**src/rtl/branch_resolve_queue.sv**
```systemverilog
// -----------------------------------------------------------------------------
// branch_resolve_queue
//
// Holds in-flight branch predictions in FIFO order until the back end resolves
// them. Each resolve produces a one-cycle training strobe for the 2-bit counter
// table. A wrong prediction also produces a mispredict pulse and the corrected
// global history. A mispredict empties the queue and spends one FLUSH cycle
// with both handshakes closed.
//
// Optional feature: define BRQ_MISPRED_STATS_EN to add the saturating 16-bit
// mispred_count output.
//
// Parameters
//   DEPTH  entry count (power of two, >= 2)
//   IDX_W  counter-table index width
//   GHR_W  global-history snapshot width
//
// Ports
//   clock, reset           rising-edge clock, async active-high reset
//   pred_valid/ready       prediction handshake
//   pred_taken/index/ghr   prediction payload stored per entry
//   res_valid/ready        resolve handshake (always the oldest entry)
//   res_taken              actual direction of the oldest entry
//   upd_valid/index/taken  one-cycle counter-table training strobe
//   mispredict             one-cycle pulse on a wrong prediction
//   restore_ghr            corrected history {stored ghr[GHR_W-2:0], res_taken}
//   count                  number of valid entries
//   mispred_count          saturating mispredict count (BRQ_MISPRED_STATS_EN)
// -----------------------------------------------------------------------------
module branch_resolve_queue #(
  parameter int DEPTH = 8,
  parameter int IDX_W = 10,
  parameter int GHR_W = 12
) (
  input  logic                     clock,
  input  logic                     reset,
  input  logic                     pred_valid,
  input  logic                     pred_taken,
  input  logic [IDX_W-1:0]         pred_index,
  input  logic [GHR_W-1:0]         pred_ghr,
  output logic                     pred_ready,
  input  logic                     res_valid,
  input  logic                     res_taken,
  output logic                     res_ready,
  output logic                     upd_valid,
  output logic [IDX_W-1:0]         upd_index,
  output logic                     upd_taken,
  output logic                     mispredict,
  output logic [GHR_W-1:0]         restore_ghr,
  output logic [$clog2(DEPTH):0]   count
`ifdef BRQ_MISPRED_STATS_EN
  ,
  output logic [15:0]              mispred_count
`endif
);

  localparam int PTR_W = $clog2(DEPTH);
  localparam logic [PTR_W:0]   FULL_CNT = (PTR_W+1)'(DEPTH);
  localparam logic [PTR_W:0]   CNT_ONE  = (PTR_W+1)'(1);
  localparam logic [PTR_W-1:0] PTR_ONE  = PTR_W'(1);

  // RUN   : normal push/pop operation
  // FLUSH : one cycle after a mispredict, both handshakes closed
  typedef enum logic {
    RUN   = 1'b0,
    FLUSH = 1'b1
  } state_t;

  state_t state, state_next;

  logic             taken_mem [DEPTH];
  logic [IDX_W-1:0] index_mem [DEPTH];
  logic [GHR_W-1:0] ghr_mem   [DEPTH];

  logic [PTR_W-1:0] wr_ptr, rd_ptr;
  logic             push, pop, mispred_pop;

  // Full is judged on the registered count, so a same-cycle pop never frees a
  // slot for a push.
  assign pred_ready  = (state == RUN) && (count < FULL_CNT);
  assign res_ready   = (state == RUN) && (count != '0);
  assign push        = pred_valid && pred_ready;
  assign pop         = res_valid && res_ready;
  // Gated by pop so that an unwritten entry cannot leak X into the state.
  assign mispred_pop = pop && (taken_mem[rd_ptr] != res_taken);

  always_ff @(posedge clock or posedge reset) begin
    if (reset) state <= RUN;
    else       state <= state_next;
  end

  always_comb begin
    state_next = state;
    case (state)
      RUN:     if (mispred_pop) state_next = FLUSH;
      FLUSH:   state_next = RUN;
      default: state_next = RUN;
    endcase
  end

  // A mispredict discards everything, including a push in the same cycle.
  always_ff @(posedge clock or posedge reset) begin
    if (reset) begin
      wr_ptr <= '0;
      rd_ptr <= '0;
      count  <= '0;
    end else if (mispred_pop) begin
      wr_ptr <= '0;
      rd_ptr <= '0;
      count  <= '0;
    end else begin
      if (push) wr_ptr <= wr_ptr + PTR_ONE;
      if (pop)  rd_ptr <= rd_ptr + PTR_ONE;
      case ({push, pop})
        2'b10:   count <= count + CNT_ONE;
        2'b01:   count <= count - CNT_ONE;
        default: count <= count;
      endcase
    end
  end

  // Entry storage carries no reset; only slots below count are ever read.
  always_ff @(posedge clock) begin
    if (push) begin
      taken_mem[wr_ptr] <= pred_taken;
      index_mem[wr_ptr] <= pred_index;
      ghr_mem[wr_ptr]   <= pred_ghr;
    end
  end

  always_ff @(posedge clock or posedge reset) begin
    if (reset) begin
      upd_valid   <= 1'b0;
      upd_index   <= '0;
      upd_taken   <= 1'b0;
      mispredict  <= 1'b0;
      restore_ghr <= '0;
    end else begin
      upd_valid  <= pop;
      mispredict <= mispred_pop;
      if (pop) begin
        upd_index   <= index_mem[rd_ptr];
        upd_taken   <= res_taken;
        restore_ghr <= {ghr_mem[rd_ptr][GHR_W-2:0], res_taken};
      end
    end
  end

`ifdef BRQ_MISPRED_STATS_EN
  always_ff @(posedge clock or posedge reset) begin
    if (reset)
      mispred_count <= '0;
    else if (mispredict && (mispred_count != 16'hFFFF))
      mispred_count <= mispred_count + 16'd1;
  end
`endif

endmodule

```
**config.mk**
```make
export PLATFORM = asap7
export DESIGN_NAME = branch_resolve_queue
export DESIGN_NICKNAME = d
export VERILOG_FILES = /design/src/rtl/branch_resolve_queue.sv
export SDC_FILE = /design/constraint.sdc
export NUM_CORES = 1
export LEC_CHECK = 0
export BUFFER_PORTS_ARGS = -buffer_cell BUFx2_ASAP7_75t_R
export CAP_MARGIN = 15
export CORE_MARGIN = 1.5
export CORE_UTILIZATION = 60
export CORNER = TC
export CTS_CLUSTER_DIAMETER = 15
export CTS_CLUSTER_SIZE = 14
export DETAILED_ROUTE_END_ITERATION = 6
export PLACE_DENSITY = 0.93
export SYNTH_ARGS = -nofsm -noshare
export SYNTH_HDL_FRONTEND = slang
export SYNTH_SLANG_ARGS = --single-unit
```
**constraint.sdc**
```tcl
# times in ps, capacitances in fF
create_clock -name clock -period 400 [get_ports clock]
set_clock_uncertainty 15 [all_clocks]
set_input_delay 40 -clock clock [delete_from_list [all_inputs] [get_ports clock]]
set_output_delay 40 -clock clock [all_outputs]
set_load 3 [all_outputs]
```
* Yosys cells after proc, flatten, opt, wreduce, memory -nomap -nowiden *
Memory sizes are Yosys's and may differ from the RTL's. A register that Yosys moved wholly into a read port is not among the register bits.
Index checks and enable logic that the tools add are counted.

word-level totals
  register bits after elaboration = 26
  bits in latches = 0
  RAM bits = 184
  ROM bits = 0
  input port bits = 28
  word-level logic and storage cells = 39
  memories = 3

operators by class
  add/subtract/negate cells = 4
  multiply operators = 0
  div/mod/pow operators = 0
  magnitude comparators = 1
  eq/ne operators = 3
  shift-type cells = 0
  mux-type cells = 10
  bitwise logic cells = 1
  reduce and logical (&&, ||, !) cells = 9

memories
  name       depth  width  rd ports  clocked after memory_dff  wr ports  line  text
  ghr_mem    8      12     1         1                         1         73    logic [GHR_W-1:0] ghr_mem [DEPTH];
  index_mem  8      10     1         1                         1         72    logic [IDX_W-1:0] index_mem [DEPTH];
  taken_mem  8      1      1         0                         1         71    logic taken_mem [DEPTH];

operator list
  kind                                               number
  2-to-1 mux 3 bit                                   4
  case mux 4 bit (2 select lines)                    1
  adder 3 x 1 -> 3 bit, second input constant        2
  logical AND 1 bit                                  5
  adder 4 x 1 -> 4 bit, second input constant        1
  less-than comparator 4 bit, second input constant  1
  2-to-1 mux 4 bit                                   1
  nonzero test 2 bit                                 2
  nonzero test 4 bit                                 1
  subtractor 4 x 1 -> 4 bit, second input constant   1
  2-to-1 mux 1 bit                                   3
  nonzero test 3 bit                                 1
  == test 2 x 1 -> 1 bit, second input constant      1
  == test 2 bit, second input constant               1
  case mux 1 bit (2 select lines)                    1
  != test 1 bit                                      1
  NOT 1 bit                                          1

* Logic depth before layout (Yosys ltp) *
Gate-level depths: netlist (run 1).

  word-level depth = 6
  depth in mapped cells = 9
  gate-level depth less buffers = 7

* Least setup slack after synthesis (run 1) *
No wires, ideal clock.

  path kind = reg-to-reg
  start point = register mispredict (netlist name)
  end point = register count[2]
  arrival = 284.9 ps
  required time = 364.1 ps
  setup slack = 79.2 ps
  stages on the path, launching flop included = 9
  path buffers = 1
  cell sequence = DFFASRHQNx1 > AND3x1 > BUFx3 > OR3x1 > FAx1 > OR4x1 > OA21x2 > XNOR2x2 > AND3x1

RTL lines
  item                  line  text
  to (signal assigned)  115   2'b10: count <= count + CNT_ONE;
  to (signal assigned)  116   2'b01: count <= count - CNT_ONE;
  to (signal assigned)  117   default: count <= count;
  to (decl)             50    output logic [$clog2(DEPTH):0] count

* Worst setup path after layout (run 1) *
  start point = register count[3]
  end point = register rd_ptr[1]

between the ends
  word-level cells in the longest chain between the ends = 5

RTL lines
  item                                                    line  text
  nonzero test 4 bit (*)                                  81    assign res_ready = (state == RUN) && (count != '0);
  logical AND 1 bit (*)                                   81
  logical AND 1 bit (*)                                   83    assign pop = res_valid && res_ready;
  logical AND 1 bit                                       85    assign mispred_pop = pop && (taken_mem[rd_ptr] != res_taken);
  2-to-1 mux 3 bit or nonzero test 2 bit (tied branches)  --
  to (signal assigned)                                    113   if (pop) rd_ptr <= rd_ptr + PTR_ONE;
  to (decl)                                               75    logic [PTR_W-1:0] wr_ptr, rd_ptr;

Every way passes the cells marked *; elsewhere a longest branch is shown, timed or not.
A chain may end at the register's enable or synchronous reset.

==> out/results.txt, run 1 <==
The average routed wire per standard cell is 1.92 um. The starting utilization of the core area was 61.8%. Reg-to-reg critical path startpoint: count[3]. STA classifies the critical path endpoint as a flop.

The die covers 332 um^2. The run gives 456 ps as the worst endpoint required time. AO21x1_ASAP7_75t_R is the most common cell in the netlist. Adding up every negative setup slack in the final design gives 0 ps.

The signal on the critical path passes through AND4x2 -> OR2x2 -> BUFx3 -> OR4x1 -> AND4x2. Of all nets on the critical path, the largest fanout is 22. The final worst-path cycle share was 90.6%.

The capture instance of the worst register-to-register path was rd_ptr[1]. IR analysis of the VDD net gives a maximum drop of 0.0126 V. The post-synthesis sequential area ratio came out at 46.1%.

The area added between synthesis and finish is 9.78%. Class of the most critical hold timing path: in -> reg. The share of synthesized registers carrying an async set or reset came out at 16.2%. The count of buffer and inverter cells on the critical path was 1; the clock net sink count was 210. Static timing analysis puts the maximum clock frequency at 2.76 GHz. The number of antenna diodes in the final layout is 0.

The clock buffer count from CTS was 18; the fraction of layout cells with a size suffix above 1 was 25.5%. The slack of the critical path was 37.7 ps. For the count of fill cells added during filler insertion, the log shows 1033. Classification of the worst setup path: reg -> reg. The first global-routing pass estimated 4070 um of wire. The number of failing hold endpoints at the final stage is 0.

The tools report the via count of the routed design as 9268. The most used flip-flop cell after synthesis is DFFHQNx1_ASAP7_75t_R. Before CTS, the worst setup slack after placement is 42.0 ps.

In this run the vertical extent of the chip is 18.2 um. In this run the core area contains 55 standard-cell rows. Netlist area before placement: 139 um^2. The largest area contributor in the netlist was DFFHQNx1_ASAP7_75t_R. The headroom to the max-slew limit is 49.6%, and the top cell type's share of synthesized area is 36.9%. Setup repair after global routing left no endpoint under its margin. Each instance of the synthesized netlist takes up on average 0.128 um^2. The tools report the startpoint kind of the worst setup timing path as a flop. Across the run, the number of max-cap violations was 0. The max-slew violation total from the final report is 0.

Setup violations remaining at the end of the flow were counted as 0. Across every metal layer, demand over resource in global routing totals 9.23%. The worst hold path was traced through 4 stages.

Entering global routing, the biggest net connects 99 pins. The sum of overflow across all layers after global routing was 0. The tools report the via count of the first global-routing pass as 8612. TritonCTS built the clock tree. The run gives 0 as the count of antenna-violating nets left after detailed routing.

The start point of the critical path is count[3]. For the worst-skew pair, the clock arrives at the later sink with an insertion delay of 91 ps. For this run, the slowest stage of the critical path takes 84 ps. Among all stages on the critical path, the largest delay is contributed by DFFASRHQNx1_ASAP7_75t_R. The slack of the worst reg-to-reg path was 38 ps; the pin slew with the least headroom to its limit was 161 ps. The power per unit of standard cell area was 21000 nW/um^2; the minimum period implied by the final worst setup slack was 362 ps. The worst reg-to-reg path cell count was 5. The clock root buffer is BUFx4_ASAP7_75t_R.

The x dimension of the die was 18.2 um. Grouping stages by cell kind, the critical path spends the most delay in simple AND/OR/NAND/NOR gates. Counting along the longest clock path gives a buffer depth of 3.

Counting instances in the post-synthesis netlist gives the leading cell types as 181 x AO21x1_ASAP7_75t_R, 176 x DFFHQNx1_ASAP7_75t_R, 157 x NOR2x1_ASAP7_75t_R. Counting every instance in the synthesized netlist gives 1084. The startpoint identified for the worst hold timing path is pred_index[2].

The port buffer count works out to 57. The final routed DRC violation total is 0. The clock edge transition at the registers on the reported setup and hold paths is 19 ps, and the half-perimeter wire length after placement is 1540 um. The number of library cell types mapped by synthesis is 28, and the total number of H-tree levels is 1. The pre-antenna-repair detailed-routing pass consisted of 4 iterations. For the worst setup path, the data arrival time is 418 ps.

The I/O pin count is 59. The count of synthesis-stage warnings from yosys is 1. The run finished with clean final reports. Synthesis inferred 210 register bits.

Routability-driven placement finished with a final weighted congestion of 0.543. Summed over all layers, the routed wires come to 2540 um. After the first detailed-routing iteration, the DRC count stood at 276. The core region is 225 um^2. After synthesis, the cell types taking the most area are DFFHQNx1_ASAP7_75t_R 37%, AO21x1_ASAP7_75t_R 11%, NOR2x1_ASAP7_75t_R 9.9%. The leakage power summed over all cells was 0.116 uW.

After detailed routing, the number of vias per cell comes to 6.99. The endpoint of the worst hold-timing path was index_mem[5][2]. The final layout contains 1239 nets. The cell repeated most along the worst path was AND4x2_ASAP7_75t_R.
worst min-delay path, stage by stage:
cell                delay, ps
BUFx2_ASAP7_75t_R          15
BUFx2_ASAP7_75t_R          17
BUFx2_ASAP7_75t_R          25
AO21x1_ASAP7_75t_R         24
power by group:
group          switching (uW)  leakage, uW  total [uW]  internal (uW)
clock network             189      0.00459         353            164
registers                 227       0.0459        1390           1160
logic                     671       0.0661        1470            796
sequential cells by signal (all words and copies together) (netlist names):
| register | count |
|---|---|
| ghr_mem | 88 |
| rd_ptr | 3 |
| wr_ptr | 3 |
| index_mem | 80 |
| upd_index | 10 |
| mispredict | 1 |
| taken_mem | 8 |
| count | 4 |
| restore_ghr | 12 |
| upd_valid | 1 |
final cells by class:
type,count,area [um^2],share of cell area (%)
sequential,210,64.2,42.0
multi-input combinational,670,62.6,41.0
timing repair buffer,156,12.5,8.15
inverter,120,5.32,3.48
clock buffer,25,3.54,2.32
tap,110,3.21,2.10
tie,34,1.49,0.973
placed cells by master, fill, tap and decap left out, drive strengths merged, types with 2 or more instances in the layout:
master and n:
OR3 45, OR2 2, AND4 8, INV 120
DFFHQN 176, NAND2 112, OA21 24, AND3 32
XNOR2 7, NOR2 157, DFFASRHQN 34, AND2 7
OA211 85, OAI22 3, OR4 3, AO21 181
TIEHI 34, BUF 181
timing repair:
action                    4_1_cts  5_1_grt
setup buffers                   0        0
hold endpoints to repair      213       17
hold buffers                   70        7
gates resized for setup         0        0
worst max path at each step:
| stage | end | slack (ps) | depth (start not counted) |
|---|---|---|---|
| after floorplan | count[2] | 79 | 8 |
| after global placement | wr_ptr[2] | 49 | 5 |
| after detailed placement | rd_ptr[1] | 42 | 5 |
| after CTS | rd_ptr[1] | 40 | 5 |
| after global routing | wr_ptr[2] | 28 | 5 |
| final | rd_ptr[1] | 38 | 5 |
per-layer routing:
metal	track usage, %	share of wire, %	up-vias	wire [um]
M4	1.82	13	57	319
M2	21.9	36	4917	924
M7	0	0	-	0
M6	0	0	0	0
M5	1.77	2.0	0	50
M1	-	-	3750	-
M3	19.4	49	544	1250
cells by family (layout without fill, tap and decap cells):
kind of cell / Yosys count / after routing / synth area share (%)
compound gates: 295 / 295 / 20.7
buf+inv: 203 / 301 / 8.87
flops: 210 / 210 / 46.1
fa+ha+maj: 1 / 1 / 0.147
xor+xnor: 7 / 7 / 0.806
simple gates: 367 / 367 / 23.3
other cells: 1 / 34 / 0.0314
metrics by stage:
step	utilization, %	cells	hold WS (ps)	power [uW]	cell area, um^2
2_1_floorplan	-	1117	33.2	2680	141
3_3_place_gp	63.8	1223	43.0	2800	144
3_5_place_dp	63.8	1223	43.4	2830	144
4_1_cts	67.6	1318	0.0587	3200	152
5_1_grt	67.8	1325	0.161	3310	153
6_report	67.8	1325	1.08	3210	153
Power figures use the tool's default switching activity.
==> inputs of run 2 (changes only) <==
==> constraint.sdc (replaced) <==
# times in ps, capacitances in fF
create_clock -name clock -period 462 [get_ports clock]
set_clock_uncertainty 15 [all_clocks]
set_input_delay 46.2 -clock clock [delete_from_list [all_inputs] [get_ports clock]]
set_output_delay 46.2 -clock clock [all_outputs]
set_load 3 [all_outputs]
==> run 2 against run 1 <==
The flow now finishes with violations (max-slew violations). Global-route usage is 0.30 points lower. Clock power shrank 15%. Register-to-register slack better by 13 ps. Die area stayed put. Sequential share of layout area rose by 0.77 points. Highest routed layer unchanged.
==> out/results.txt, run 2 (synthesized netlist as in run 1, its figures left out) <==
The worst hold path stage count was 4. Headroom to the max-slew limit: -2.84%. Along the worst path, the maximum fanout reaches 146. In this run the post-CTS setup repair buffer count came out at 0. The via density per instance works out to 7.09. The highest cell delay on the worst timing path came out at 73 ps.

For the pin with the worst max-slew slack, the measured transition is 329 ps. In this run, the number of DRC markers left after iteration 0 of detailed routing was 204. The run gives 225 um^2 as the floorplan core area. The floorplan has 55 rows. Setup violations remaining at the end of the flow were counted as 0.

Once detailed placement completed, the half-perimeter wirelength came to 1470 um. The peak ir drop on the vdd network was 0.0107 V; the minimum period implied by the final worst setup slack was 411 ps. Buffers placed on the I/O ports in this run total 57. The checks that failed: max-slew violations.

0 antenna diodes ended up in the layout. The detail route stage leaves a number of antenna-violating nets equal to 0. The via count of the first global-routing pass was 8185. The clock root buffer was BUFx4_ASAP7_75t_R. From synthesis to final layout, the design area changed by 7.81%. The worst reg-to-reg path cell count works out to 6.

Summing all placed instances gives a cell area of 143 um^2. Based on the critical path, the design can be clocked at up to 2.43 GHz. The area of the die was 332 um^2; the setup TNS was 0 ps. For this design, the sink count on the clock tree is 210.

The clock latency on the worst-skew pair was 91 ps. The detailed router placed 9144 vias in this run. After the last flow step, the layout net total stands at 1206. Walking the worst path, the cells encountered are BUFx24 -> NAND2x1 -> OA211x2 -> OR3x1 -> AND3x1 -> AO21x1. 59 I/O pins were placed. The average routed wire per standard cell was 1.89 um; the post-layout instance area was 150 um^2.

The leakage power summed over all cells is 0.113 uW. Power spread over the standard cell area amounts to 18300 nW/um^2. Of the available clock period, the critical path in the final layout requires 89.0%. The layout has 1032 filler cells. The run gives 4 as the length of the first detailed-routing pass in iterations. Counting buffers and inverters, the worst setup path is 6 cells deep. The count of buffer and inverter cells on the critical path came out at 1. The logs give 0 for the count of max-cap constraint violations and 147 for the maximum number of pins on one net before global-route repair. Setup repair after global routing left no endpoint under its margin. Placer's final routability congestion estimate: 0.544. In the layout the commonest cells are 181 x AO21x1_ASAP7_75t_R, 176 x DFFHQNx1_ASAP7_75t_R, 157 x NOR2x1_ASAP7_75t_R, 119 x INVx1_ASAP7_75t_R, 112 x NAND2x1_ASAP7_75t_R.

The starting utilization of the core area is 61.8%. The tools report the startpoint kind of the worst setup timing path as a flop. The worst endpoint required time is 517 ps. Global routing consumed, over all layers together, 8.92% of the routing resources. No sink is reached through more buffers than the 3 on the longest clock path. Summed over all layers, the global routing overflow is 0. The endpoint arrival time on the critical path is 466 ps, and the flip-flop count of the largest register after layout is 88.

Classification of the worst setup path: reg -> reg. The fraction of layout cells with a size suffix above 1 is 23.3%, and the die extent in y is 18.2 um. Max-slew violation total from the final report: 21. The floorplan step set the die width to 18.2 um. Most common cell after layout, fill and taps aside: AO21x1_ASAP7_75t_R. The total number of H-tree levels was 1.

TritonCTS built the clock tree. The run finished, with violations left. After clock tree synthesis, the clock-pin slew on the worst setup and hold paths is 19 ps.

The clock buffer count from CTS was 18. Broken down by cell family, the worst path's largest delay share belongs to simple AND/OR/NAND/NOR gates. The logs give 2430 um for the post-detailed-routing wire length and 3950 um for the global-route wire length before repair. The class of the most critical hold timing path was in -> reg. The critical path's slowest cell is DFFASRHQNx1_ASAP7_75t_R. Ranked by flip-flop count, first place goes to ghr_mem.

The logs give 0 for the number of failing hold endpoints at the final stage and 0 for the final routed DRC violation total. STA classifies the critical path endpoint as a flop. The largest registers in the layout are ghr_mem x88, index_mem x80, restore_ghr x12.
[run 2: per-stage QoR]
stage	utilization [%]	instances	power (uW)	hold slack, ps	worst slack [ps]
CTS	66.6	1290	2740	4.08	106
finish	66.6	1290	2750	5.26	50.8
detailed placement	63.5	1218	2440	45.0	108
floorplan	-	1117	2320	39.4	141
global route	66.6	1290	2840	2.47	89.8
global placement	63.5	1218	2420	43.2	113
[run 2: final timing paths]
check / startpoint / end / slack [ps]
max: rd_ptr[0] / upd_index[7] / 51
min: pred_ghr[7] / ghr_mem[0][7] / 5
max reg2reg: rd_ptr[0] / upd_index[7] / 51
min reg2reg: restore_ghr[0] / restore_ghr[0] / 45
max in group asynchronous: reset / wr_ptr[0] / 392
min in group asynchronous: reset / upd_index[7] / 7
[run 2: cell type report]
class / instances / area [um^2] / share of cell area [%]
sequential: 210 / 64.2 / 42.8
multi-input combinational: 670 / 62.6 / 41.7
timing repair buffer: 123 / 9.86 / 6.57
inverter: 120 / 5.32 / 3.55
clock buffer: 23 / 3.40 / 2.26
tap: 110 / 3.21 / 2.14
tie: 34 / 1.49 / 0.991
[run 2: worst register-to-register path, stage by stage, from the launching register on]
cell,delay (ps)
DFFASRHQNx1_ASAP7_75t_R,73
BUFx24_ASAP7_75t_R,42
NAND2x1_ASAP7_75t_R,157
OA211x2_ASAP7_75t_R,36
OR3x1_ASAP7_75t_R,19
AND3x1_ASAP7_75t_R,31
AO21x1_ASAP7_75t_R,20
[run 2: repair_timing]
action	4_1_cts	5_1_grt
hold buffers	49	0
hold endpoints to repair	213	0
resized for setup	0	0
endpoints found under the setup margin	0	0
[run 2: power by group]
group | total [uW] | internal, uW | switching (uW)
sequential | 1200 | 1010 | 197
combinational | 1240 | 676 | 568
clock | 299 | 138 | 162
total | 2750 | 1820 | 926
[run 2: layer usage]
layer | wire, um | up-vias | GRT usage, %
M5 | 51 | 0 | 1.62
M2 | 877 | 4833 | 21.9
M3 | 1180 | 579 | 18.2
M1 | - | 3682 | -
M6 | 0 | 0 | 0
M7 | 0 | - | 0
M4 | 329 | 50 | 1.75
